The PDK used here is IHP SG13G2 with a modified .lib file: the timing, capacitance and power values were changed, while the .lef, .gds and wire RC files are unchanged. All results below are for the modified .lib, and differ from what the original PDK gives.

<file path="config.mk">
export PLATFORM = ihp-sg13g2
export DESIGN_NAME = xalu_seq
export DESIGN_NICKNAME = d
export VERILOG_FILES = /design/src/rtl/xalu_seq.sv
export SDC_FILE = /design/constraint.sdc
export NUM_CORES = 1
export LEC_CHECK = 0
export ABC_AREA = 0
export CAP_MARGIN = 20
export CORE_MARGIN = 35
export CORE_UTILIZATION = 56
export DETAILED_ROUTE_END_ITERATION = 10
export DONT_BUFFER_PORTS = 1
export LIB_FILES = /design/modified/sg13g2_stdcell_typ_1p20V_25C.lib
export PLACE_DENSITY = 0.78
export SYNTH_ARGS = -nofsm -noshare
export SYNTH_HDL_FRONTEND = slang
export SYNTH_SLANG_ARGS = --single-unit
</file>
<file path="constraint.sdc">
create_clock -name clk -period 2.1 [get_ports clk]
set_input_delay 0.63 -clock clk [delete_from_list [all_inputs] [get_ports clk]]
set_output_delay 0.63 -clock clk [all_outputs]
set_load 0.1 [all_outputs]
</file>
<file path="src/rtl/xalu_seq.sv">
// xalu_seq: nibble-serial word sequencer driving one 4-bit xalu slice; optional self-check built when XALU_SEQ_SELFCHECK_EN is defined
module xalu_seq #(
  parameter int NIBBLES = 4,
  localparam int W = 4*NIBBLES
) (
  input  logic         clk,
  input  logic         rst,
  input  logic         start,
  input  logic [3:0]   op,
  input  logic [W-1:0] opa,
  input  logic [W-1:0] opb,
  input  logic         cin,
  output logic         busy,
  output logic         done,
  output logic [W-1:0] result,
  output logic         cout,
  output logic         zero,
  output logic         eq,
  output logic         err,
  output logic [3:0]   sl_a,
  output logic [3:0]   sl_b,
  output logic [3:0]   sl_f,
  output logic         sl_ci_right,
  output logic         sl_ci_left,
  input  logic [3:0]   sl_d,
  input  logic         sl_co_left,
  input  logic         sl_co_right,
  input  logic         sl_equ
);
  localparam int IW = $clog2(NIBBLES);
  localparam logic [IW-1:0] LAST = IW'(NIBBLES-1);
  typedef enum logic [1:0] {IDLE, RUN, DONE} state_t;
  state_t state, state_n;
  logic [IW-1:0] idx, sel;
  logic [W-1:0] opa_r, opb_r, wres, merged;
  logic [3:0] op_r;
  logic carry, eqr, shr, run, last, nxt_c, keep_c, go;
  assign run = state == RUN;
  assign go = state == IDLE && start;
  assign shr = op_r == 4'd6;
  assign sel = shr ? LAST - idx : idx;
  assign last = idx == LAST;
  assign nxt_c = shr ? sl_co_right : sl_co_left;
  assign keep_c = op_r == 4'd0 || op_r == 4'd6 || op_r == 4'd7;
  assign busy = state != IDLE;
  assign done = state == DONE;
  assign sl_a = run ? opa_r[4*sel +: 4] : 4'h0;
  assign sl_b = run ? opb_r[4*sel +: 4] : 4'h0;
  assign sl_f = op_r;
  assign sl_ci_right = run & ~shr & carry;
  assign sl_ci_left = run & shr & carry;
  // state register
  always_ff @(posedge clk or posedge rst)
    if (rst) state <= IDLE;
    else state <= state_n;
  // next state: one pass per nibble, then a single done cycle
  always_comb begin
    state_n = state;
    state_n = state == IDLE ? (start ? RUN : IDLE) : state == RUN ? (last ? DONE : RUN) : IDLE;
  end
  // working word with the current slice nibble dropped into place
  always_comb begin
    merged = wres;
    merged[4*sel +: 4] = sl_d;
  end
  // operand latch, nibble walk and result publication on the final pass
  always_ff @(posedge clk or posedge rst)
    if (rst) begin
      idx <= '0;
      opa_r <= '0;
      opb_r <= '0;
      op_r <= '0;
      carry <= 1'b0;
      eqr <= 1'b0;
      wres <= '0;
      result <= '0;
      cout <= 1'b0;
      zero <= 1'b0;
      eq <= 1'b0;
    end else if (go) begin
      idx <= '0;
      opa_r <= opa;
      opb_r <= opb;
      op_r <= op;
      carry <= cin;
      eqr <= 1'b1;
      wres <= '0;
    end else if (run) begin
      idx <= idx + 1'b1;
      wres <= merged;
      carry <= nxt_c;
      eqr <= eqr & sl_equ;
      if (last) begin
        result <= merged;
        cout <= keep_c & nxt_c;
        zero <= merged == '0;
        eq <= eqr & sl_equ;
      end
    end
`ifdef XALU_SEQ_SELFCHECK_EN
  logic [3:0] exp_d;
  logic [4:0] sum;
  logic exp_c, bad;
  assign sum = {1'b0, sl_a} + {1'b0, sl_b} + {4'b0, carry};
  assign bad = run && op_r < 4'd9 && (sl_d != exp_d || nxt_c != exp_c);
  // what a healthy slice must return for the nibble being driven
  always_comb begin
    exp_d = 4'h0;
    exp_c = 1'b0;
    case (op_r)
      4'd0: {exp_c, exp_d} = sum;
      4'd1: exp_d = sl_a & sl_b;
      4'd2: exp_d = sl_a | sl_b;
      4'd3: exp_d = sl_a ^ sl_b;
      4'd4: exp_d = sl_a;
      4'd5: exp_d = sl_b;
      4'd6: {exp_d, exp_c} = {carry, sl_a};
      4'd7: {exp_c, exp_d} = {sl_a, carry};
      4'd8: exp_d = ~sl_a;
      default: ;
    endcase
  end
  // sticky mismatch flag, cleared by the next accepted start
  always_ff @(posedge clk or posedge rst)
    if (rst) err <= 1'b0;
    else if (go) err <= 1'b0;
    else if (bad) err <= 1'b1;
`else
  assign err = 1'b0;
`endif
endmodule

</file>
<file path="ihp-sg13g2_excerpts/config.mk">
# From ihp-sg13g2/config.mk (excerpt)
# The design's config.mk overrides what is set with ?=.
export DONT_USE_CELLS += \
sg13g2_lgcp_1 \
sg13g2_sighold \
sg13g2_slgcp_1 \
sg13g2_dfrbp_2
export IO_PLACER_V ?= Metal2
export IO_PLACER_H ?= Metal3
export CORE_MARGIN ?= 17.5
export PLACE_DENSITY ?= 0.65
export MIN_ROUTING_LAYER    ?= Metal2
export MAX_ROUTING_LAYER    ?= Metal5
</file>
<file path="ihp-sg13g2_excerpts/tech.lef">
# From ihp-sg13g2/lef/sg13g2_tech.lef (excerpt)
LAYER Metal1
  TYPE ROUTING ;
  DIRECTION HORIZONTAL ;
  PITCH 0.42 ;
  WIDTH 0.16 ;
END Metal1
LAYER Metal2
  TYPE ROUTING ;
  DIRECTION VERTICAL ;
  PITCH 0.48 ;
  WIDTH 0.20 ;
END Metal2
LAYER Metal3
  TYPE ROUTING ;
  DIRECTION HORIZONTAL ;
  PITCH 0.42 ;
  WIDTH 0.20 ;
END Metal3
LAYER Metal4
  TYPE ROUTING ;
  DIRECTION VERTICAL ;
  PITCH 0.48 ;
  WIDTH 0.20 ;
END Metal4
LAYER Metal5
  TYPE ROUTING ;
  DIRECTION HORIZONTAL ;
  PITCH 0.42 ;
  WIDTH 0.20 ;
END Metal5
# From ihp-sg13g2/lef/sg13g2_stdcell.lef (excerpt)
SITE CoreSite
  CLASS CORE ;
  SIZE 0.48 BY 3.78 ;
END CoreSite
</file>
<file path="ihp-sg13g2_excerpts/setRC.tcl">
# From ihp-sg13g2/setRC.tcl (excerpt)
# Resistance in kohm and capacitance in pF, per um of wire. Final timing uses extracted values instead.
set_layer_rc -layer Metal2 -resistance 2.53519E-03 -capacitance 1.69121E-04
set_layer_rc -layer Metal3 -resistance 1.54329E-03 -capacitance 1.82832E-04
set_layer_rc -layer Metal4 -resistance 6.31424E-04 -capacitance 1.66454E-04
set_layer_rc -layer Metal5 -resistance 6.84051E-04 -capacitance 8.57431E-05
set_wire_rc -signal -resistance 2.07259E-03 -capacitance 1.73072E-04
set_wire_rc -clock -resistance 2.48603E-03 -capacitance 1.44812E-04
</file>
<file path="ihp-sg13g2_excerpts/modified/cells.lib">
/* Modified .lib (not the original IHP SG13G2 values) */
/* An excerpt, not the whole library; the values are the modified ones that the flow read. Cells:
   for some kinds of gate, the type with the most total area after synthesis (run 1). It also covers
   part of the worst setup path after layout (run 1). Some of that path's arcs have their delay
   table, with only the index points near the path's slews and loads. Where several tables fit an
   arc's edges, the slowest sets its delay; tables that set no delay on this path are left out.
   Further tables are examples, with their first few index points only. Everything else is left out.
   */
/* /design/modified/sg13g2_stdcell_typ_1p20V_25C.lib (modified) */
library (sg13g2_stdcell_typ_1p20V_25C) {
  delay_model : table_lookup;
  capacitive_load_unit (1,pf);
  leakage_power_unit : "1pW";
  time_unit : "1ns";
  voltage_unit : "1V";
  nom_voltage : 1.2;
  power_lut_template (POWER_7x7ds1) {
    variable_1 : input_transition_time;
    variable_2 : total_output_net_capacitance;
  }
  lu_table_template (TIMING_DELAY_7x7ds1) {
    variable_1 : input_net_transition;
    variable_2 : total_output_net_capacitance;
  }
  power_lut_template (passive_POWER_7x1ds1) {
    variable_1 : input_transition_time;
  }
  cell (sg13g2_a22oi_1) {
    area : 10.8486;
    cell_leakage_power : 54.1574;
    pin (Y) {
      direction : "output";
      function : "!((A1*A2)+(B1*B2))";
      timing () {
        related_pin : "A1";
        timing_sense : negative_unate;
        timing_type : combinational;
        cell_rise (TIMING_DELAY_7x7ds1) {
          index_1 ("0.0186, 0.0966, 0.174");
          index_2 ("0.001, 0.0234, 0.039");
          values ( \
            "0.0594828, 0.204105, 0.303315", \
            "0.0902308, 0.240742, 0.340362", \
            "0.108516, 0.271237, 0.371748" \
          );
        }
      }
    }
    pin (A1) {
      direction : "input";
      capacitance : 0.00288636;
      rise_capacitance : 0.00286493;
      fall_capacitance : 0.00290778;
    }
    pin (A2) {
      direction : "input";
      capacitance : 0.00287899;
      rise_capacitance : 0.00292677;
      fall_capacitance : 0.00283123;
    }
    pin (B1) {
      direction : "input";
      capacitance : 0.00282522;
      rise_capacitance : 0.0029528;
      fall_capacitance : 0.00269765;
    }
    pin (B2) {
      direction : "input";
      capacitance : 0.00280431;
      rise_capacitance : 0.00286327;
      fall_capacitance : 0.00274536;
    }
  }
  cell (sg13g2_and2_1) {
    area : 9.072;
    cell_leakage_power : 64.6767;
    pin (X) {
      direction : "output";
      function : "(A*B)";
    }
    pin (A) {
      direction : "input";
      capacitance : 0.00312735;
      rise_capacitance : 0.00312958;
      fall_capacitance : 0.00312511;
    }
    pin (B) {
      direction : "input";
      capacitance : 0.00311943;
      rise_capacitance : 0.00318508;
      fall_capacitance : 0.00305377;
    }
  }
  cell (sg13g2_and2_2) {
    area : 10.8864;
    pin (X) {
      direction : "output";
      function : "(A*B)";
      timing () {
        related_pin : "B";
        timing_sense : positive_unate;
        timing_type : combinational;
        cell_fall (TIMING_DELAY_7x7ds1) {
          index_1 ("0.0186, 0.0966");
          index_2 ("0.078, 0.1296, 0.216");
          values ( \
            "0.206155, 0.27421, 0.387563", \
            "0.254008, 0.322191, 0.435438" \
          );
        }
      }
    }
    pin (A) {
      direction : "input";
      capacitance : 0.00312253;
      rise_capacitance : 0.00312745;
      fall_capacitance : 0.00311759;
    }
    pin (B) {
      direction : "input";
      capacitance : 0.00314046;
      rise_capacitance : 0.00321203;
      fall_capacitance : 0.00306889;
    }
  }
  cell (sg13g2_buf_2) {
    area : 9.072;
    pin (X) {
      direction : "output";
      function : "A";
      timing () {
        related_pin : "A";
        timing_sense : positive_unate;
        timing_type : combinational;
        cell_rise (TIMING_DELAY_7x7ds1) {
          index_1 ("0.0966, 0.174, 0.3294");
          index_2 ("0.001, 0.0468, 0.078");
          values ( \
            "0.103794, 0.182843, 0.231368", \
            "0.130684, 0.211376, 0.259976", \
            "0.169599, 0.254986, 0.302795" \
          );
        }
      }
    }
    pin (A) {
      direction : "input";
      capacitance : 0.00222637;
      rise_capacitance : 0.00226355;
      fall_capacitance : 0.00218919;
    }
  }
  cell (sg13g2_buf_8) {
    area : 23.5872;
    cell_leakage_power : 325.564;
    pin (X) {
      direction : "output";
      function : "A";
    }
    pin (A) {
      direction : "input";
      capacitance : 0.00728091;
      rise_capacitance : 0.00740252;
      fall_capacitance : 0.00715931;
    }
  }
  cell (sg13g2_dfrbpq_1) {
    area : 48.9888;
    cell_leakage_power : 239.943;
    pin (Q) {
      direction : "output";
      function : "IQ";
      timing () {
        related_pin : "CLK";
        timing_sense : non_unate;
        timing_type : rising_edge;
        cell_fall (TIMING_DELAY_7x7ds1) {
          index_1 ("0.0186, 0.0966");
          index_2 ("0.001, 0.0234");
          values ( \
            "0.131142, 0.17775", \
            "0.16311, 0.209825" \
          );
        }
      }
    }
    pin (CLK) {
      direction : "input";
      capacitance : 0.0025758;
      rise_capacitance : 0.0027615;
      fall_capacitance : 0.00235916;
      internal_power () {
        rise_power (passive_POWER_7x1ds1) {
          index_1 ("0.0186, 0.0966, 0.174");
          values ( \
            "0.00938978, 0.00906142, 0.00908386" \
          );
        }
      }
    }
    pin (D) {
      direction : "input";
      capacitance : 0.00132025;
      rise_capacitance : 0.00131086;
      fall_capacitance : 0.00132964;
    }
    pin (RESET_B) {
      direction : "input";
      capacitance : 0.00473059;
      rise_capacitance : 0.00473983;
      fall_capacitance : 0.00472289;
    }
    ff (IQ,IQN) {
      clear : "RESET_B'";
      clocked_on : "CLK";
      next_state : "D";
    }
  }
  cell (sg13g2_inv_1) {
    area : 5.4432;
    cell_leakage_power : 26.4613;
    pin (Y) {
      direction : "output";
      function : "!(A)";
      timing () {
        related_pin : "A";
        timing_sense : negative_unate;
        timing_type : combinational;
        cell_rise (TIMING_DELAY_7x7ds1) {
          index_1 ("0.0186, 0.0966, 0.174");
          index_2 ("0.001, 0.0234, 0.039");
          values ( \
            "0.0203591, 0.0840479, 0.126856", \
            "0.0394351, 0.126105, 0.170619", \
            "0.0489647, 0.15942, 0.209125" \
          );
        }
      }
    }
    pin (A) {
      direction : "input";
      capacitance : 0.0029248;
      rise_capacitance : 0.00297758;
      fall_capacitance : 0.00287202;
    }
  }
  cell (sg13g2_mux2_1) {
    area : 18.144;
    cell_leakage_power : 113.316;
    pin (X) {
      direction : "output";
      function : "(!S*A0)+(S*A1)";
      internal_power () {
        related_pin : "S";
        rise_power (POWER_7x7ds1) {
          index_1 ("0.0186, 0.0966, 0.174");
          index_2 ("0.001, 0.0234");
          values ( \
            "0.00662604, 0.00690388", \
            "0.00655936, 0.00682311", \
            "0.00653659, 0.00674865" \
          );
        }
      }
    }
    pin (A0) {
      direction : "input";
      capacitance : 0.00244688;
      rise_capacitance : 0.00248425;
      fall_capacitance : 0.00240951;
    }
    pin (A1) {
      direction : "input";
      capacitance : 0.00253846;
      rise_capacitance : 0.00257567;
      fall_capacitance : 0.00250124;
    }
    pin (S) {
      direction : "input";
      capacitance : 0.00444427;
      rise_capacitance : 0.004485;
      fall_capacitance : 0.00440355;
    }
  }
  cell (sg13g2_mux4_1) {
    area : 38.1024;
    pin (X) {
      direction : "output";
      function : "(A0*(!S0*!S1))+(A1*(S0*!S1))+(A2*(!S0*S1))+(A3*(S0*S1))";
      timing () {
        related_pin : "S0";
        timing_sense : negative_unate;
        timing_type : combinational;
        when : "(A2 * !A3 * S1)";
        cell_fall (TIMING_DELAY_7x7ds1) {
          index_1 ("0.0186, 0.0966");
          index_2 ("0.001, 0.0234");
          values ( \
            "0.128591, 0.182014", \
            "0.154722, 0.208052" \
          );
        }
      }
    }
    pin (A0) {
      direction : "input";
      capacitance : 0.00244851;
      rise_capacitance : 0.00248677;
      fall_capacitance : 0.00241025;
    }
    pin (A1) {
      direction : "input";
      capacitance : 0.00242857;
      rise_capacitance : 0.00246448;
      fall_capacitance : 0.00239267;
    }
    pin (A2) {
      direction : "input";
      capacitance : 0.00244732;
      rise_capacitance : 0.00248406;
      fall_capacitance : 0.00241058;
    }
    pin (A3) {
      direction : "input";
      capacitance : 0.00250167;
      rise_capacitance : 0.00253738;
      fall_capacitance : 0.00246595;
    }
    pin (S0) {
      direction : "input";
      capacitance : 0.00725893;
      rise_capacitance : 0.00865098;
      fall_capacitance : 0.00586687;
    }
    pin (S1) {
      direction : "input";
      capacitance : 0.00441588;
      rise_capacitance : 0.0044645;
      fall_capacitance : 0.00436726;
    }
  }
  cell (sg13g2_nand2_1) {
    area : 7.2576;
    cell_leakage_power : 48.7474;
    pin (Y) {
      direction : "output";
      function : "!(A*B)";
      timing () {
        related_pin : "A";
        timing_sense : negative_unate;
        timing_type : combinational;
        cell_rise (TIMING_DELAY_7x7ds1) {
          index_1 ("0.0186, 0.0966, 0.174");
          index_2 ("0.001, 0.0234, 0.039");
          values ( \
            "0.01772, 0.067751, 0.101475", \
            "0.0340904, 0.10102, 0.135947", \
            "0.0422599, 0.12738, 0.166479" \
          );
        }
      }
    }
    pin (A) {
      direction : "input";
      capacitance : 0.0032611;
      rise_capacitance : 0.00330823;
      fall_capacitance : 0.00321397;
    }
    pin (B) {
      direction : "input";
      capacitance : 0.00336528;
      rise_capacitance : 0.00349851;
      fall_capacitance : 0.00323203;
    }
  }
  cell (sg13g2_nor2_1) {
    area : 7.2576;
    cell_leakage_power : 37.3156;
    pin (Y) {
      direction : "output";
      function : "!(A+B)";
    }
    pin (A) {
      direction : "input";
      capacitance : 0.00243254;
      rise_capacitance : 0.00240974;
      fall_capacitance : 0.00245534;
    }
    pin (B) {
      direction : "input";
      capacitance : 0.00233525;
      rise_capacitance : 0.00239422;
      fall_capacitance : 0.00227627;
    }
  }
  cell (sg13g2_nor2_2) {
    area : 10.8864;
    pin (Y) {
      direction : "output";
      function : "!(A+B)";
      timing () {
        related_pin : "A";
        timing_sense : negative_unate;
        timing_type : combinational;
        cell_rise (TIMING_DELAY_7x7ds1) {
          index_1 ("0.0186, 0.0966, 0.174");
          index_2 ("0.001, 0.0234");
          values ( \
            "0.0374249, 0.100893", \
            "0.0595917, 0.130053", \
            "0.0708609, 0.152694" \
          );
        }
      }
    }
    pin (A) {
      direction : "input";
      capacitance : 0.00464266;
      rise_capacitance : 0.00460608;
      fall_capacitance : 0.00467923;
    }
    pin (B) {
      direction : "input";
      capacitance : 0.00448346;
      rise_capacitance : 0.0046009;
      fall_capacitance : 0.00436601;
    }
  }
  cell (sg13g2_o21ai_1) {
    area : 9.072;
    cell_leakage_power : 60.7872;
    pin (Y) {
      direction : "output";
      function : "!((A1+A2)*B1)";
      timing () {
        related_pin : "A1";
        timing_sense : negative_unate;
        timing_type : combinational;
        cell_rise (TIMING_DELAY_7x7ds1) {
          index_1 ("0.0186, 0.0966, 0.174");
          index_2 ("0.001, 0.0234");
          values ( \
            "0.0641678, 0.214682", \
            "0.0915344, 0.245791", \
            "0.109329, 0.272414" \
          );
        }
      }
      internal_power () {
        related_pin : "B1";
        rise_power (POWER_7x7ds1) {
          index_1 ("0.0186, 0.0966");
          index_2 ("0.001, 0.0234");
          values ( \
            "0.00167436, 0.0021821", \
            "0.00152273, 0.00194875" \
          );
        }
      }
    }
    pin (A1) {
      direction : "input";
      capacitance : 0.00323669;
      rise_capacitance : 0.00332561;
      fall_capacitance : 0.00314776;
    }
    pin (A2) {
      direction : "input";
      capacitance : 0.00320698;
      rise_capacitance : 0.00338644;
      fall_capacitance : 0.00302751;
    }
    pin (B1) {
      direction : "input";
      capacitance : 0.00308124;
      rise_capacitance : 0.00316764;
      fall_capacitance : 0.00299485;
    }
  }
  cell (sg13g2_or2_1) {
    area : 9.072;
    cell_leakage_power : 47.1069;
    pin (X) {
      direction : "output";
      function : "(A+B)";
      timing () {
        related_pin : "A";
        timing_sense : positive_unate;
        timing_type : combinational;
        cell_fall (TIMING_DELAY_7x7ds1) {
          index_1 ("0.0186, 0.0966");
          index_2 ("0.0234, 0.039, 0.0648");
          values ( \
            "0.122753, 0.150855, 0.195925", \
            "0.146295, 0.174422, 0.219574" \
          );
        }
      }
    }
    pin (A) {
      direction : "input";
      capacitance : 0.00204906;
      rise_capacitance : 0.00204122;
      fall_capacitance : 0.0020569;
    }
    pin (B) {
      direction : "input";
      capacitance : 0.00190661;
      rise_capacitance : 0.00194964;
      fall_capacitance : 0.00186357;
    }
  }
  cell (sg13g2_tielo) {
    area : 7.2576;
    cell_leakage_power : 26.0316;
    pin (L_LO) {
      direction : "output";
      function : "0";
    }
  }
  cell (sg13g2_xnor2_1) {
    area : 14.5152;
    cell_leakage_power : 97.3835;
    pin (Y) {
      direction : "output";
      function : "!(A^B)";
      timing () {
        related_pin : "B";
        timing_sense : non_unate;
        timing_type : combinational;
        cell_rise (TIMING_DELAY_7x7ds1) {
          index_1 ("0.0186, 0.0966");
          index_2 ("0.001, 0.0234, 0.039");
          values ( \
            "0.0395976, 0.151376, 0.226996", \
            "0.0633688, 0.181627, 0.25749" \
          );
        }
      }
    }
    pin (A) {
      direction : "input";
      capacitance : 0.00511583;
      rise_capacitance : 0.00514603;
      fall_capacitance : 0.00508563;
    }
    pin (B) {
      direction : "input";
      capacitance : 0.00463036;
      rise_capacitance : 0.00464975;
      fall_capacitance : 0.00461098;
    }
  }
}
</file>
# results with the modified .lib
* Word level (Yosys, flattened, before mapping)
Index checks and enable logic that the tools add are counted.
** Storage, ports and cells
- Flip-flop bits (word level) :: 77
- Input port bits :: 47
- Output and inout port bits :: 36
- Word-level logic and storage cells :: 58
** Cells by class
- Add/sub/neg operators :: 3
- Equality and inequality tests :: 5
- Shifts and indexed selects :: 4
- Mux-type cells :: 17
- Bitwise gates (word level) :: 8
- Reductions and logical operators :: 9
** Operators with widths (count)
- $neg A4 Y34 :: 1
- $shift A4 B34 Y16 const A :: 1
- $shiftx A4 B34 Y16 :: 1
- $mux W16 :: 2
- $shiftx A16 B5 Y4 :: 2
- $bwmux W16 :: 1
- $logic_not A16 Y1 :: 1
- $mux W2 :: 6
- $eq A4 B3 Y1 const B :: 2
- $mux W4 :: 2
- $and A1 B1 Y1 :: 6
- $mux W1 :: 6
- $eq A2 B2 Y1 const B :: 2
- $logic_not A4 Y1 :: 1
- $reduce_bool A2 Y1 :: 2
- $reduce_and A3 Y1 :: 1
- $add A2 B1 Y2 const B :: 1
- $eq A2 B1 Y1 const B :: 1
- $logic_not A2 Y1 :: 1
- $logic_or A1 B1 Y1 :: 2
- $not A1 Y1 :: 2
- $sub A2 B2 Y2 const A :: 1
- $logic_and A1 B1 Y1 :: 1

* Depth between registers and ports, before layout
Gate-level depths: netlist (run 1).
- Word-level depth :: 7
- Mapped depth :: 8
- Gate-level depth less buffers :: 6

* Least setup slack after synthesis (run 1)
OpenSTA, ideal clock, no wires.
- Path type :: reg-to-output
- Start point :: reg state[0]
- End point :: out sl_ci_left
- Arrival time :: 1544 ps
- Required time :: 1470 ps
- Setup slack :: -74 ps
- Cell stages (with the launch flop) :: 6
- Path through :: dfrbpq_1 > nor2b_1 > buf_2 > buf_2 > nand2_1 > nor3_1
** Between the ends
- Word-level cells in the longest chain between the ends :: 3
** Ends and longest elaborated chain
- start: declaration :: line 33 : state_t state, state_n;
- start signal: assignment :: line 55 : else state <= state_n;
- $eq A2 B1 Y1 :: line 38 : assign run = state == RUN;
- $and A1 B1 Y1 (2 in a row) :: line 51 : assign sl_ci_left = run & shr & carry;
- end: declaration :: line 24 : output logic sl_ci_left,
No other way between the ends.

* Final worst setup path (run 1)
- Start point :: reg op_r[0], in the netlist sl_f[0]
- End point :: out sl_b[0]
** Between the ends
- Word-level cells in the longest chain between the ends :: 4
** Ends and longest elaborated chain
- start: declaration :: line 36 : logic [3:0] op_r;
- start signal: assignment :: line 84 : op_r <= op;
- $eq A4 B3 Y1 :: line 40 : assign shr = op_r == 4'd6;
- $mux W2 :: line 41 : assign sel = shr ? LAST - idx : idx;
- $shiftx A16 B5 Y4 :: line 48 : assign sl_b = run ? opb_r[4*sel +: 4] : 4'h0;
- $mux W4 :: line 48
- end: declaration :: line 21 : output logic [3:0] sl_b,
No other way between the ends.

* Use of the excerpt's cells after synthesis (run 1)
** Instances and area
- dfrbpq_1 :: count 77, total area 3772.1 um2
- mux2_1 :: count 63, total area 1143.1 um2
- mux4_1 :: count 8, total area 304.8 um2
- o21ai_1 :: count 28, total area 254.0 um2
- a22oi_1 :: count 13, total area 141.0 um2
- inv_1 :: count 23, total area 125.2 um2
- nand2_1 :: count 17, total area 123.4 um2
- and2_1 :: count 12, total area 108.9 um2
- buf_8 :: count 4, total area 94.3 um2
- nor2_1 :: count 10, total area 72.6 um2
- buf_2 :: count 5, total area 45.4 um2
- or2_1 :: count 4, total area 36.3 um2
- xnor2_1 :: count 2, total area 29.0 um2
- and2_2 :: count 2, total area 21.8 um2
- nor2_2 :: count 2, total area 21.8 um2
- tielo :: count 1, total area 7.3 um2
- other types (18) :: count 54, total area 587.9 um2
- total :: count 325, total area 6888.8 um2

* Worst setup path after layout (run 1), arc by arc
With extracted wires. A load is pins plus wire; the timer also models wire resistance, so a delay can differ from the table's value at that load.
** Launch
- Path type :: reg-to-output
- Clock arrival at the launching flip-flop :: 0.3516 ns
** Arc by arc
- dfrbpq_1 :: pins CLK to Q, transitions rise to fall, wire delay to the input 0.0000 ns, input transition 0.0361 ns, fanout 3, load 0.0128 pF, cell delay 0.1628 ns, output arrival 0.5144 ns
- or2_1 :: pins A to X, transitions fall to fall, wire delay to the input 0.0001 ns, input transition 0.0404 ns, fanout 6, load 0.0289 pF, cell delay 0.1391 ns, output arrival 0.6536 ns
- nor2_2 :: pins A to Y, transitions fall to rise, wire delay to the input 0.0003 ns, input transition 0.0789 ns, fanout 2, load 0.0075 pF, cell delay 0.0746 ns, output arrival 0.7284 ns
- xnor2_1 :: pins B to Y, transitions rise to rise, wire delay to the input 0.0000 ns, input transition 0.0546 ns, fanout 2, load 0.0117 pF, cell delay 0.1054 ns, output arrival 0.8338 ns
- buf_2 :: pins A to X, transitions rise to rise, wire delay to the input 0.0001 ns, input transition 0.1047 ns, fanout 3, load 0.0232 pF, cell delay 0.1448 ns, output arrival 0.9787 ns
- mux4_1 :: pins S0 to X, transitions rise to fall, wire delay to the input 0.0004 ns, input transition 0.0654 ns, fanout 1, load 0.0035 pF, cell delay 0.1502 ns, output arrival 1.1293 ns
- and2_2 :: pins B to X, transitions fall to fall, wire delay to the input 0.0000 ns, input transition 0.0260 ns, fanout 1, load 0.1081 pF, cell delay 0.2481 ns, output arrival 1.3774 ns
** At the end point
- Arrival time :: 1.3806 ns
- Required time :: 1.4700 ns
- Setup slack :: 0.0894 ns

# results with the modified .lib
==> results of run 1 <==
## registers in the layout, summed over array words and instances (netlist names), 2 cells and up
name    count
opb_r      16
state       2
wres       16
opa_r      16
sl_f        4
idx         2
result     16
## cell usage in the layout, fill, tap and decap left out, types with 2 or more instances in the layout
master,synthesis,final
nor3_1,7,6
o21ai_1,28,28
nand3_1,3,3
and2_1,12,6
mux2_1,63,63
and2_2,2,8
a21oi_1,4,4
buf_1,8,42
or2_1,4,4
nor2_2,2,2
nor2b_1,5,5
buf_2,5,5
inv_1,23,26
nand2_1,17,17
dfrbpq_1,77,76
a21o_1,2,2
a22oi_1,13,13
mux4_1,8,8
buf_8,4,21
mux2_2,2,2
nor2_1,10,10
xnor2_1,2,2
nand3b_1,2,2
nor3_2,1,2
nor4_1,2,2
nand4_1,7,7
## critical path, delay by kind of cell (launching register included)
| kind | cells | cell delay (ns) |
|---|---|---|
| XOR/XNOR | 1 | 0.11 |
| buffers and inverters | 1 | 0.14 |
| flip-flops | 1 | 0.16 |
| multiplexers | 1 | 0.15 |
| AND/OR/NAND/NOR | 3 | 0.46 |
## power by group
group	internal [uW]	switching, uW	total (uW)
Sequential	2490	841	3330
Combinational	959	1570	2530
Clock	428	349	777
## final timing paths
| kind | endpoint | cells after the start | from | slack [ns] |
|---|---|---|---|---|
| max reg2reg | eq | 7 | state[0] | 0.61 |
| max in group asynchronous | opb_r[12] | 3 | rst | 1.09 |
| min in group asynchronous | wres[14] | 2 | rst | 0.67 |
| min reg2reg | opb_r[14] | 1 | opb_r[14] | 0.24 |
| min | opb_r[14] | 1 | opb_r[14] | 0.24 |
| max | sl_b[0] | 6 | sl_f[0] | 0.09 |
## layout make-up
class                           count  area [um^2]
Clock buffer                       17          392
Clock inverter                      3         16.3
Fill cell                         553         4170
Inverter                           23          125
Multi-Input combinational cell    202         2730
Sequential cell                    77         3770
Tie cell                            1         7.26
Timing Repair Buffer               52          468
## per-stage QoR
stage	worst slack (ns)	util [%]	total power [uW]	std cells	hold WS, ns
6_report	0.0894	64.3	6630	375	0.245
5_1_grt	-0.00840	64.3	6970	375	0.252
4_1_cts	-0.00682	63.6	6620	372	0.248
3_5_place_dp	0.190	59.7	5800	349	0.239
3_3_place_gp	0.248	59.7	5730	349	0.234
2_1_floorplan	0.0409	-	5370	325	0.225
## routing by layer
layer / part of all wire [%] / GRT usage (%)
Metal2: 48 / 12.6
Metal3: 50 / 10.4
Metal4: 2.0 / 0
Metal5: 0.079 / 0
## cell families after synthesis
family	after synthesis	share of synthesized area [%]
buffers and inverters	45	5.74
AOI/OAI and AO/OA	49	7.05
xor gates and xnor gates	2	0.421
and+or+nand+nor	78	10.3
muxes	73	21.6
other	1	0.105
DFF	77	54.8
## timing repair
action	in CTS	in global routing
setup buffers	3	3
gates resized for setup	5	9
pin swaps	2	6
setup endpoints to repair	6	8
==> summary.md, run 1 <==
| Metric | Value |
|---|---|
| Overflow after GRT | `0` |
| Crit start category | `register` |
| Req. time, crit path | `1.47 ns` |
| Wire per inst | `36.9 um` |
| Clock Sink Count | `77` |
| Metal4 Routed Length | `278 um` |
| Peak supply drop | `0.00762 V` |
| Period minus WS final | `2.01 ns` |
| Outcome | `complete, but fails checks` |
| Routed wire length | `13.8 mm` |
| Top cells by area, synth | `dfrbpq_1 55%, mux2_1 17%, mux4_1 4.4%, o21ai_1 3.7%, a22oi_1 2.0%` |
| Area growth, synth to finish | `9.09%` |
| Area leader, netlist | `dfrbpq_1` |
| Hold Vio Cnt, Final | `0` |
| CP Cell Sequence | `or2_1, nor2_2, xnor2_1, buf_2, mux4_1, and2_2` |
| HP Class | `register to register` |
| TritonCTS clock tree | `done` |
| H-tree depth | `4` |
| Top_reg_cell synth | `dfrbpq_1` |
| Max-fanout violation count | `1` |
| Final Cell Area | `7520 um^2` |
| Initial Util | `59.0%` |
| Post-synth top cells | `77 x dfrbpq_1, 63 x mux2_1, 28 x o21ai_1` |
| Final nets | `421` |
| FMAX | `0.497 GHz` |
| # Taps | `0` |
| Num CTS Buffers | `17` |
| Max incr delay on CP | `0.25 ns` |
| Crit Path Max Fanout | `6` |
| Most frequent cell after synthesis | `dfrbpq_1` |
| CP endpoint kind | `output pin` |
| CTS hold repair buffers | `0` |
| Vias per inst | `6.73` |
| Area of the die | `32700 um^2` |
| Max Buffers Root-to-Sink | `2` |
| Static leakage | `0.142 uW` |
| Largest net degree at the start of global routing | `17` |
| Initial drt markers | `101` |
| Crit path kind | `register to output pin` |
| Skew-Pair Late Insertion Delay | `0.36 ns` |
| Post-Route Setup TNS | `0 ns` |
| DR WL Metal3 | `6.86 mm` |
| Die Wd | `181 um` |
| Share of cells above drive strength 1 | `12.0%` |
| Worst Path Arrival | `1.38 ns` |
| Final cycle utilization of the critical path | `95.7%` |
| Antenna cells | `0` |
| Reg clk slew, reported paths | `0.04 ns` |
| Total number of vias | `2525` |
| Least-Margin Pin Slew | `0.552 ns` |
| Final setup fails | `0` |
| Syn_nets | `372` |
| Clock skew | `0.00870 ns` |
| #FFs+latches synth | `77` |
| Netlist cell types | `34` |
| Rel. slew slack | `78.0%` |
| Post-Syn Area per Cell | `21.2 um^2` |
| Sequential share of the synthesized area | `54.8%` |
| Failing checks | `max-fanout violations` |
| Top cell type's share of synthesized area | `54.8%` |
| First-pass GRT wire length | `20.6 mm` |
| Placed cell areas | `6980 um^2` |
| Core box area | `11700 um^2` |
| Slowest cell on crit path | `and2_2` |
| MaxCap Viol Count | `0` |
| Dpl hpwl | `11.1 mm` |
| Initial antenna violation count | `0` |
| Die Y | `181 um` |
| GRT Util Overall | `5.70%` |
| Yosys warning count | `1` |
| Fin. max-slew vios | `0` |
| Post-route ant nets | `0` |
| Drt first pass iters | `6` |
| Synthesized cell area | `6890 um^2` |
| Std-Cell Rows | `28` |
| Mapped Cells | `325` |
| Metal2 wire length | `6.70 mm` |
| GPL Wtd Cong | `0.557` |
| Number of global-route vias before repair | `2762` |
| Top-Level Pins | `83` |
| PwrDens | `883 nW/um^2` |
| Remaining DRCs | `0` |
| CTS Root Cell | `buf_4` |
| Port bufs | `0` |
Note: power is estimated with default switching activity, not from simulation.
==> run 2, diff against run 1 <==
- PLACE_DENSITY: 0.78 -> 0.82
# results with the modified .lib
==> run 2 against run 1 <==
Compared with the run above: utilization is 0.43 points higher; clock power hardly changed; critical path depth unchanged; critical endpoint is now sl_a[3]; power up 0.70%; the flow still finishes with violations (max-fanout violations).
==> summary.md, run 2 (synthesis gave the netlist of run 1 again) <==
| Metric | Value |
|---|---|
| Reg clk slew, reported paths | `0.04 ns` |
| Overflow after GRT | `0` |
| Failing checks | `max-fanout violations` |
| Crit path launch | `sl_f[3]` |
| Top-Level Pins | `83` |
| MaxCap Viol Count | `0` |
| Area of the die | `32700 um^2` |
| Area growth, synth to finish | `9.82%` |
| RSZ-0062 raised after global routing | `yes` |
| Remaining DRCs | `0` |
| Worst hold slack | `0.244 ns` |
| Worst reg2reg endpoint | `zero` |
| GRT Util Overall | `5.42%` |
| CP delay by family, top | `simple AND/OR/NAND/NOR gates` |
| CP endpoint kind | `output pin` |
| Max-fanout violation count | `1` |
| GPL Wtd Cong | `0.570` |
| Outcome | `complete, but fails checks` |
| Final Cell Area | `7570 um^2` |
| Num CTS Buffers | `17` |
| First-pass GRT wire length | `19.4 mm` |
| PwrDens | `883 nW/um^2` |
| Period minus WS final | `2.09 ns` |
| Vias per inst | `6.61` |
| Final nets | `425` |
| # Taps | `0` |
| Total Power | `6680 uW` |
| Largest net degree at the start of global routing | `17` |
| TritonCTS clock tree | `done` |
| Crit path kind | `register to output pin` |
| CP Cell Sequence | `or2_2, nor2_2, xnor2_1, buf_8, mux4_1, and2_2` |
| Crit start category | `register` |
| Static leakage | `0.142 uW` |
| Req. time, crit path | `1.47 ns` |
| Worst hold path cell count | `1` |
| Skew-Pair Late Insertion Delay | `0.35 ns` |
| Endpoint, Worst Hold | `opa_r[7]` |
| Clock Sink Count | `77` |
| Share of cells above drive strength 1 | `12.9%` |
| CTS Root Cell | `buf_4` |
| Post-route ant nets | `0` |
| Most frequent cells in the layout | `75 x dfrbpq_1, 63 x mux2_1, 44 x buf_1` |
| Crit Path Max Fanout | `5` |
| Drt first pass iters | `4` |
| Std-Cell Rows | `28` |
| Fin. max-slew vios | `0` |
| Number of global-route vias before repair | `2593` |
| CTS hold repair buffers | `0` |
| Worst R2R Start | `state[0]` |
| Peak supply drop | `0.00683 V` |
| Hold Vio Cnt, Final | `0` |
| Core box area | `11700 um^2` |
| Max Buffers Root-to-Sink | `2` |
| Die Wd | `181 um` |
| R2R cell count | `6` |
| Worst Path Arrival | `1.46 ns` |
| Initial Util | `59.0%` |
| Final setup fails | `0` |
| Rel. slew slack | `78.3%` |
| Die Y | `181 um` |
| Slowest cell on crit path | `and2_2` |
| Routed wire length | `13.4 mm` |
| R2R Setup Slk | `0.65 ns` |
| H-tree depth | `4` |
| Port bufs | `0` |
| Buf/Inv on CP | `1` |
| Final cycle utilization of the critical path | `99.5%` |
| Dpl hpwl | `10.7 mm` |
| Commonest non-fill, non-tap cell in the layout | `dfrbpq_1` |
| Initial drt markers | `127` |
| Antenna cells | `0` |
| FMAX | `0.479 GHz` |
| HP Class | `register to register` |
| Max incr delay on CP | `0.30 ns` |
| Total number of vias | `2507` |
| Hold Crit Start | `opa_r[7]` |
| Initial antenna violation count | `0` |
| Least-Margin Pin Slew | `0.544 ns` |
| Placed cell areas | `6960 um^2` |
| Clock skew | `0.00561 ns` |
| Wire per inst | `35.4 um` |
-- run 2: cell types whose count changed in the layout (fill, tap and decap cells not counted), sizes merged --
cell	change
buf	+4
-- run 2: how the worst max path moves through the flow --
stage	endpoint	slack (ns)	depth (start not counted)
6_report	sl_a[3]	0.01	6
5_1_grt	sl_a[1]	-0.07	6
4_1_cts	sl_a[0]	-0.002	6
3_5_place_dp	sl_a[0]	0.07	5
3_3_place_gp	sl_b[0]	0.10	5
2_1_floorplan	sl_b[1]	0.04	8
-- run 2: worst register-to-register path, stage delays in order, from the launching register on --
cell and delay, ns:
dfrbpq_1 0.17, nor2b_1 0.24, buf_1 0.23, and2_1 0.29
buf_1 0.24, nor2b_1 0.07, a21o_1 0.12
-- run 2: metal layers --
| layer | wire length, um | global-route usage, % | vias to the layer above |
|---|---|---|---|
| Metal5 | 0 | 0 | - |
| Metal4 | 355 | 0 | 0 |
| Metal3 | 6610 | 9.75 | 57 |
| Metal2 | 6440 | 12.1 | 1119 |
| Metal1 | - | - | 1331 |
-- run 2: report_power, final --
part | internal, uW | switching, uW | total (uW)
registers | 2490 | 846 | 3330
logic | 987 | 1580 | 2570
clock network | 428 | 352 | 780
-- run 2: layout make-up --
cell class / count / area, um^2
Clock buffer: 17 / 392
Fill cell: 537 / 4120
Clock inverter: 3 / 16.3
Multi-Input combinational cell: 202 / 2730
Inverter: 23 / 125
Timing Repair Buffer: 56 / 515
Tie cell: 1 / 7.26
Sequential cell: 77 / 3780
-- run 2: timing repair --
item,CTS,global route
pin swaps,2,8
setup buffers,6,7
resized for setup,6,11
setup endpoints to repair,8,8
-- run 2: stage by stage --
step                      std cells  util (%)  setup WS [ns]   TNS, ns
after global routing            379      64.8        -0.0699    -0.425
after CTS                       372      63.6       -0.00230  -0.00433
final                           379      64.8         0.0101         0
after global placement          346      59.5          0.104         0
after detailed placement        346      59.5         0.0672         0
after floorplan                 325         -         0.0409         0
==> run 3, diff against run 2 <==
- CORE_UTILIZATION: 56 -> 65
- PLACE_DENSITY: 0.82 -> 0.89
- clock period: 2.1 -> 2.5 ns (I/O delays scaled with it)
# results with the modified .lib
==> run 3 against run 2 <==
Compared with the run above: the run still ends with max-fanout violations unresolved; critical path type unchanged; first-iteration DRC count grew 77%; register-to-register slack better by 0.39 ns; setup slack improved by 0.12 ns; die area shrank 8.6%; final area is 1.8% lower; cell count shrank 1.3%; count of clock-buffer cells in the layout is the same; critical endpoint is now sl_a[2]; largest power group unchanged.
==> summary.md, run 3 (synthesis gave the netlist of run 1 again) <==
| Metric | Value |
|---|---|
| Total number of vias | `2651` |
| Area of the die | `29900 um^2` |
| Die Wd | `173 um` |
| Clock skew | `0.0137 ns` |
| Port bufs | `0` |
| Crit path kind | `register to output pin` |
| Max incr delay on CP | `0.24 ns` |
| Place WS | `0.316 ns` |
| GPL Wtd Cong | `0.549` |
| Worst setup margin | `0.128 ns` |
| Peak supply drop | `0.00873 V` |
| Worst reg2reg endpoint | `zero` |
| PwrDens | `743 nW/um^2` |
| Reg clk slew, reported paths | `0.04 ns` |
| Remaining DRCs | `0` |
| Most frequent cells in the layout | `77 x dfrbpq_1, 63 x mux2_1, 36 x buf_1` |
| Dpl hpwl | `11.0 mm` |
| Core box area | `10100 um^2` |
| MaxCap Viol Count | `0` |
| Post-route ant nets | `0` |
| Total Power | `5520 uW` |
| GR peak layer | `Metal2` |
| Final nets | `420` |
| Routing usage on Metal3 | `9.41%` |
| Static leakage | `0.100 uW` |
| HP Class | `register to register` |
| Least-Margin Pin Slew | `0.527 ns` |
| Die Y | `173 um` |
| Top-Level Pins | `83` |
| R2R Setup Slk | `1.04 ns` |
| # Taps | `0` |
| Largest net degree at the start of global routing | `17` |
| Crit path launch | `sl_f[2]` |
| Commonest non-fill, non-tap cell in the layout | `dfrbpq_1` |
| Crit start category | `register` |
| Rel. slew slack | `79.0%` |
| Post-Route Setup TNS | `0 ns` |
| CP Cell Sequence | `and2_2, a21oi_2, nor2_2, buf_2, mux4_1, and2_1, buf_2` |
| CP Capture Point | `sl_a[2]` |
| R2R cell count | `6` |
| Initial Util | `68.2%` |
| Worst R2R Start | `state[0]` |
| Outcome | `complete, but fails checks` |
| Std-Cell Rows | `26` |
| CP endpoint kind | `output pin` |
| Max Buffers Root-to-Sink | `2` |
| CP most frequent cell | `buf_2` |
| RSZ-0062 raised after global routing | `no` |
| Initial drt markers | `225` |
| Period minus WS final | `2.37 ns` |
| GR Util Metal2 | `15.6%` |
| Vias per inst | `7.09` |
| Slowest cell on crit path | `buf_2` |
| Fin. max-slew vios | `0` |
| Drt first pass iters | `4` |
| Final setup fails | `0` |
| Clock Sink Count | `77` |
| Area growth, synth to finish | `7.85%` |
| Hold Vio Cnt, Final | `0` |
| First-pass GRT wire length | `20.0 mm` |
| Req. time, crit path | `1.75 ns` |
| Antenna cells | `0` |
| Metal4 usage | `0%` |
| FMAX | `0.422 GHz` |
| Final cycle utilization of the critical path | `94.9%` |
| GRT Util Overall | `6.09%` |
| Initial antenna violation count | `0` |
| Share of cells above drive strength 1 | `11.2%` |
| Routed wire length | `13.7 mm` |
| Crit Path Max Fanout | `5` |
| TritonCTS clock tree | `done` |
| Wire per inst | `36.5 um` |
| Number of global-route vias before repair | `2687` |
| Failing checks | `max-fanout violations` |
| CTS Root Cell | `buf_4` |
| Overflow after GRT | `0` |
| H-tree depth | `4` |
| Num CTS Buffers | `17` |
| Worst Path Arrival | `1.62 ns` |
| Max-fanout violation count | `1` |
| Skew-Pair Late Insertion Delay | `0.36 ns` |
==> run 3: power breakdown <==
part / switching (uW) / internal, uW
logic: 1330 / 747
clock network: 287 / 359
registers: 713 / 2090
total: 2330 / 3190
==> run 3: cell type report <==
| class | instances | area (um^2) |
|---|---|---|
| timing repair buffer | 51 | 403 |
| fill | 415 | 2670 |
| sequential | 77 | 3770 |
| inverter | 23 | 125 |
| clock inverter | 3 | 16.3 |
| clock buffer | 17 | 392 |
| tie | 1 | 7.26 |
| multi-input combinational | 202 | 2710 |
==> run 3: repair_timing <==
| action | CTS | global route |
|---|---|---|
| pin swaps | 1 | 0 |
| gates resized for setup | 0 | 2 |
| gates cloned | 0 | 0 |
| endpoints found under the setup margin | 6 | 5 |
| hold buffers | 0 | 0 |
| setup buffers | 2 | 0 |
==> run 3: layer usage <==
metal / wire length (um) / up-vias
Metal3: 5840 / 104
Metal2: 7260 / 1226
Metal5: 0 / -
Metal1: - / 1321
Metal4: 563 / 0
==> run 3: worst min path at each step <==
stage               startpoint        end  slack (ns)  cells after the start
finish                opa_r[7]   opa_r[7]        0.25                      1
global route         opa_r[13]  opa_r[13]        0.25                      1
CTS                   opb_r[3]   opb_r[3]        0.25                      1
detailed placement    opa_r[7]   opa_r[7]        0.24                      1
global placement           eqr         eq        0.23                      2
floorplan                  eqr         eq        0.22                      2
==> run 3: worst max-delay path: cells and delay by family, from the launching register on <==
| family | cells | cell delay [ns] |
|---|---|---|
| AND/OR/NAND/NOR | 3 | 0.45 |
| buffers and inverters | 2 | 0.44 |
| flip-flops | 1 | 0.20 |
| AO/OA/AOI/OAI | 1 | 0.09 |
| multiplexers | 1 | 0.08 |
==> run 3: stage by stage <==
stage               util, %  hold WS (ns)  cell area, um^2  instances
finish                 73.6         0.246             7430        374
global route           73.6         0.253             7430        374
CTS                    73.5         0.247             7420        374
detailed placement     69.3         0.238             7000        352
global placement       69.3         0.233             7000        352
floorplan                 -         0.225             6890        325
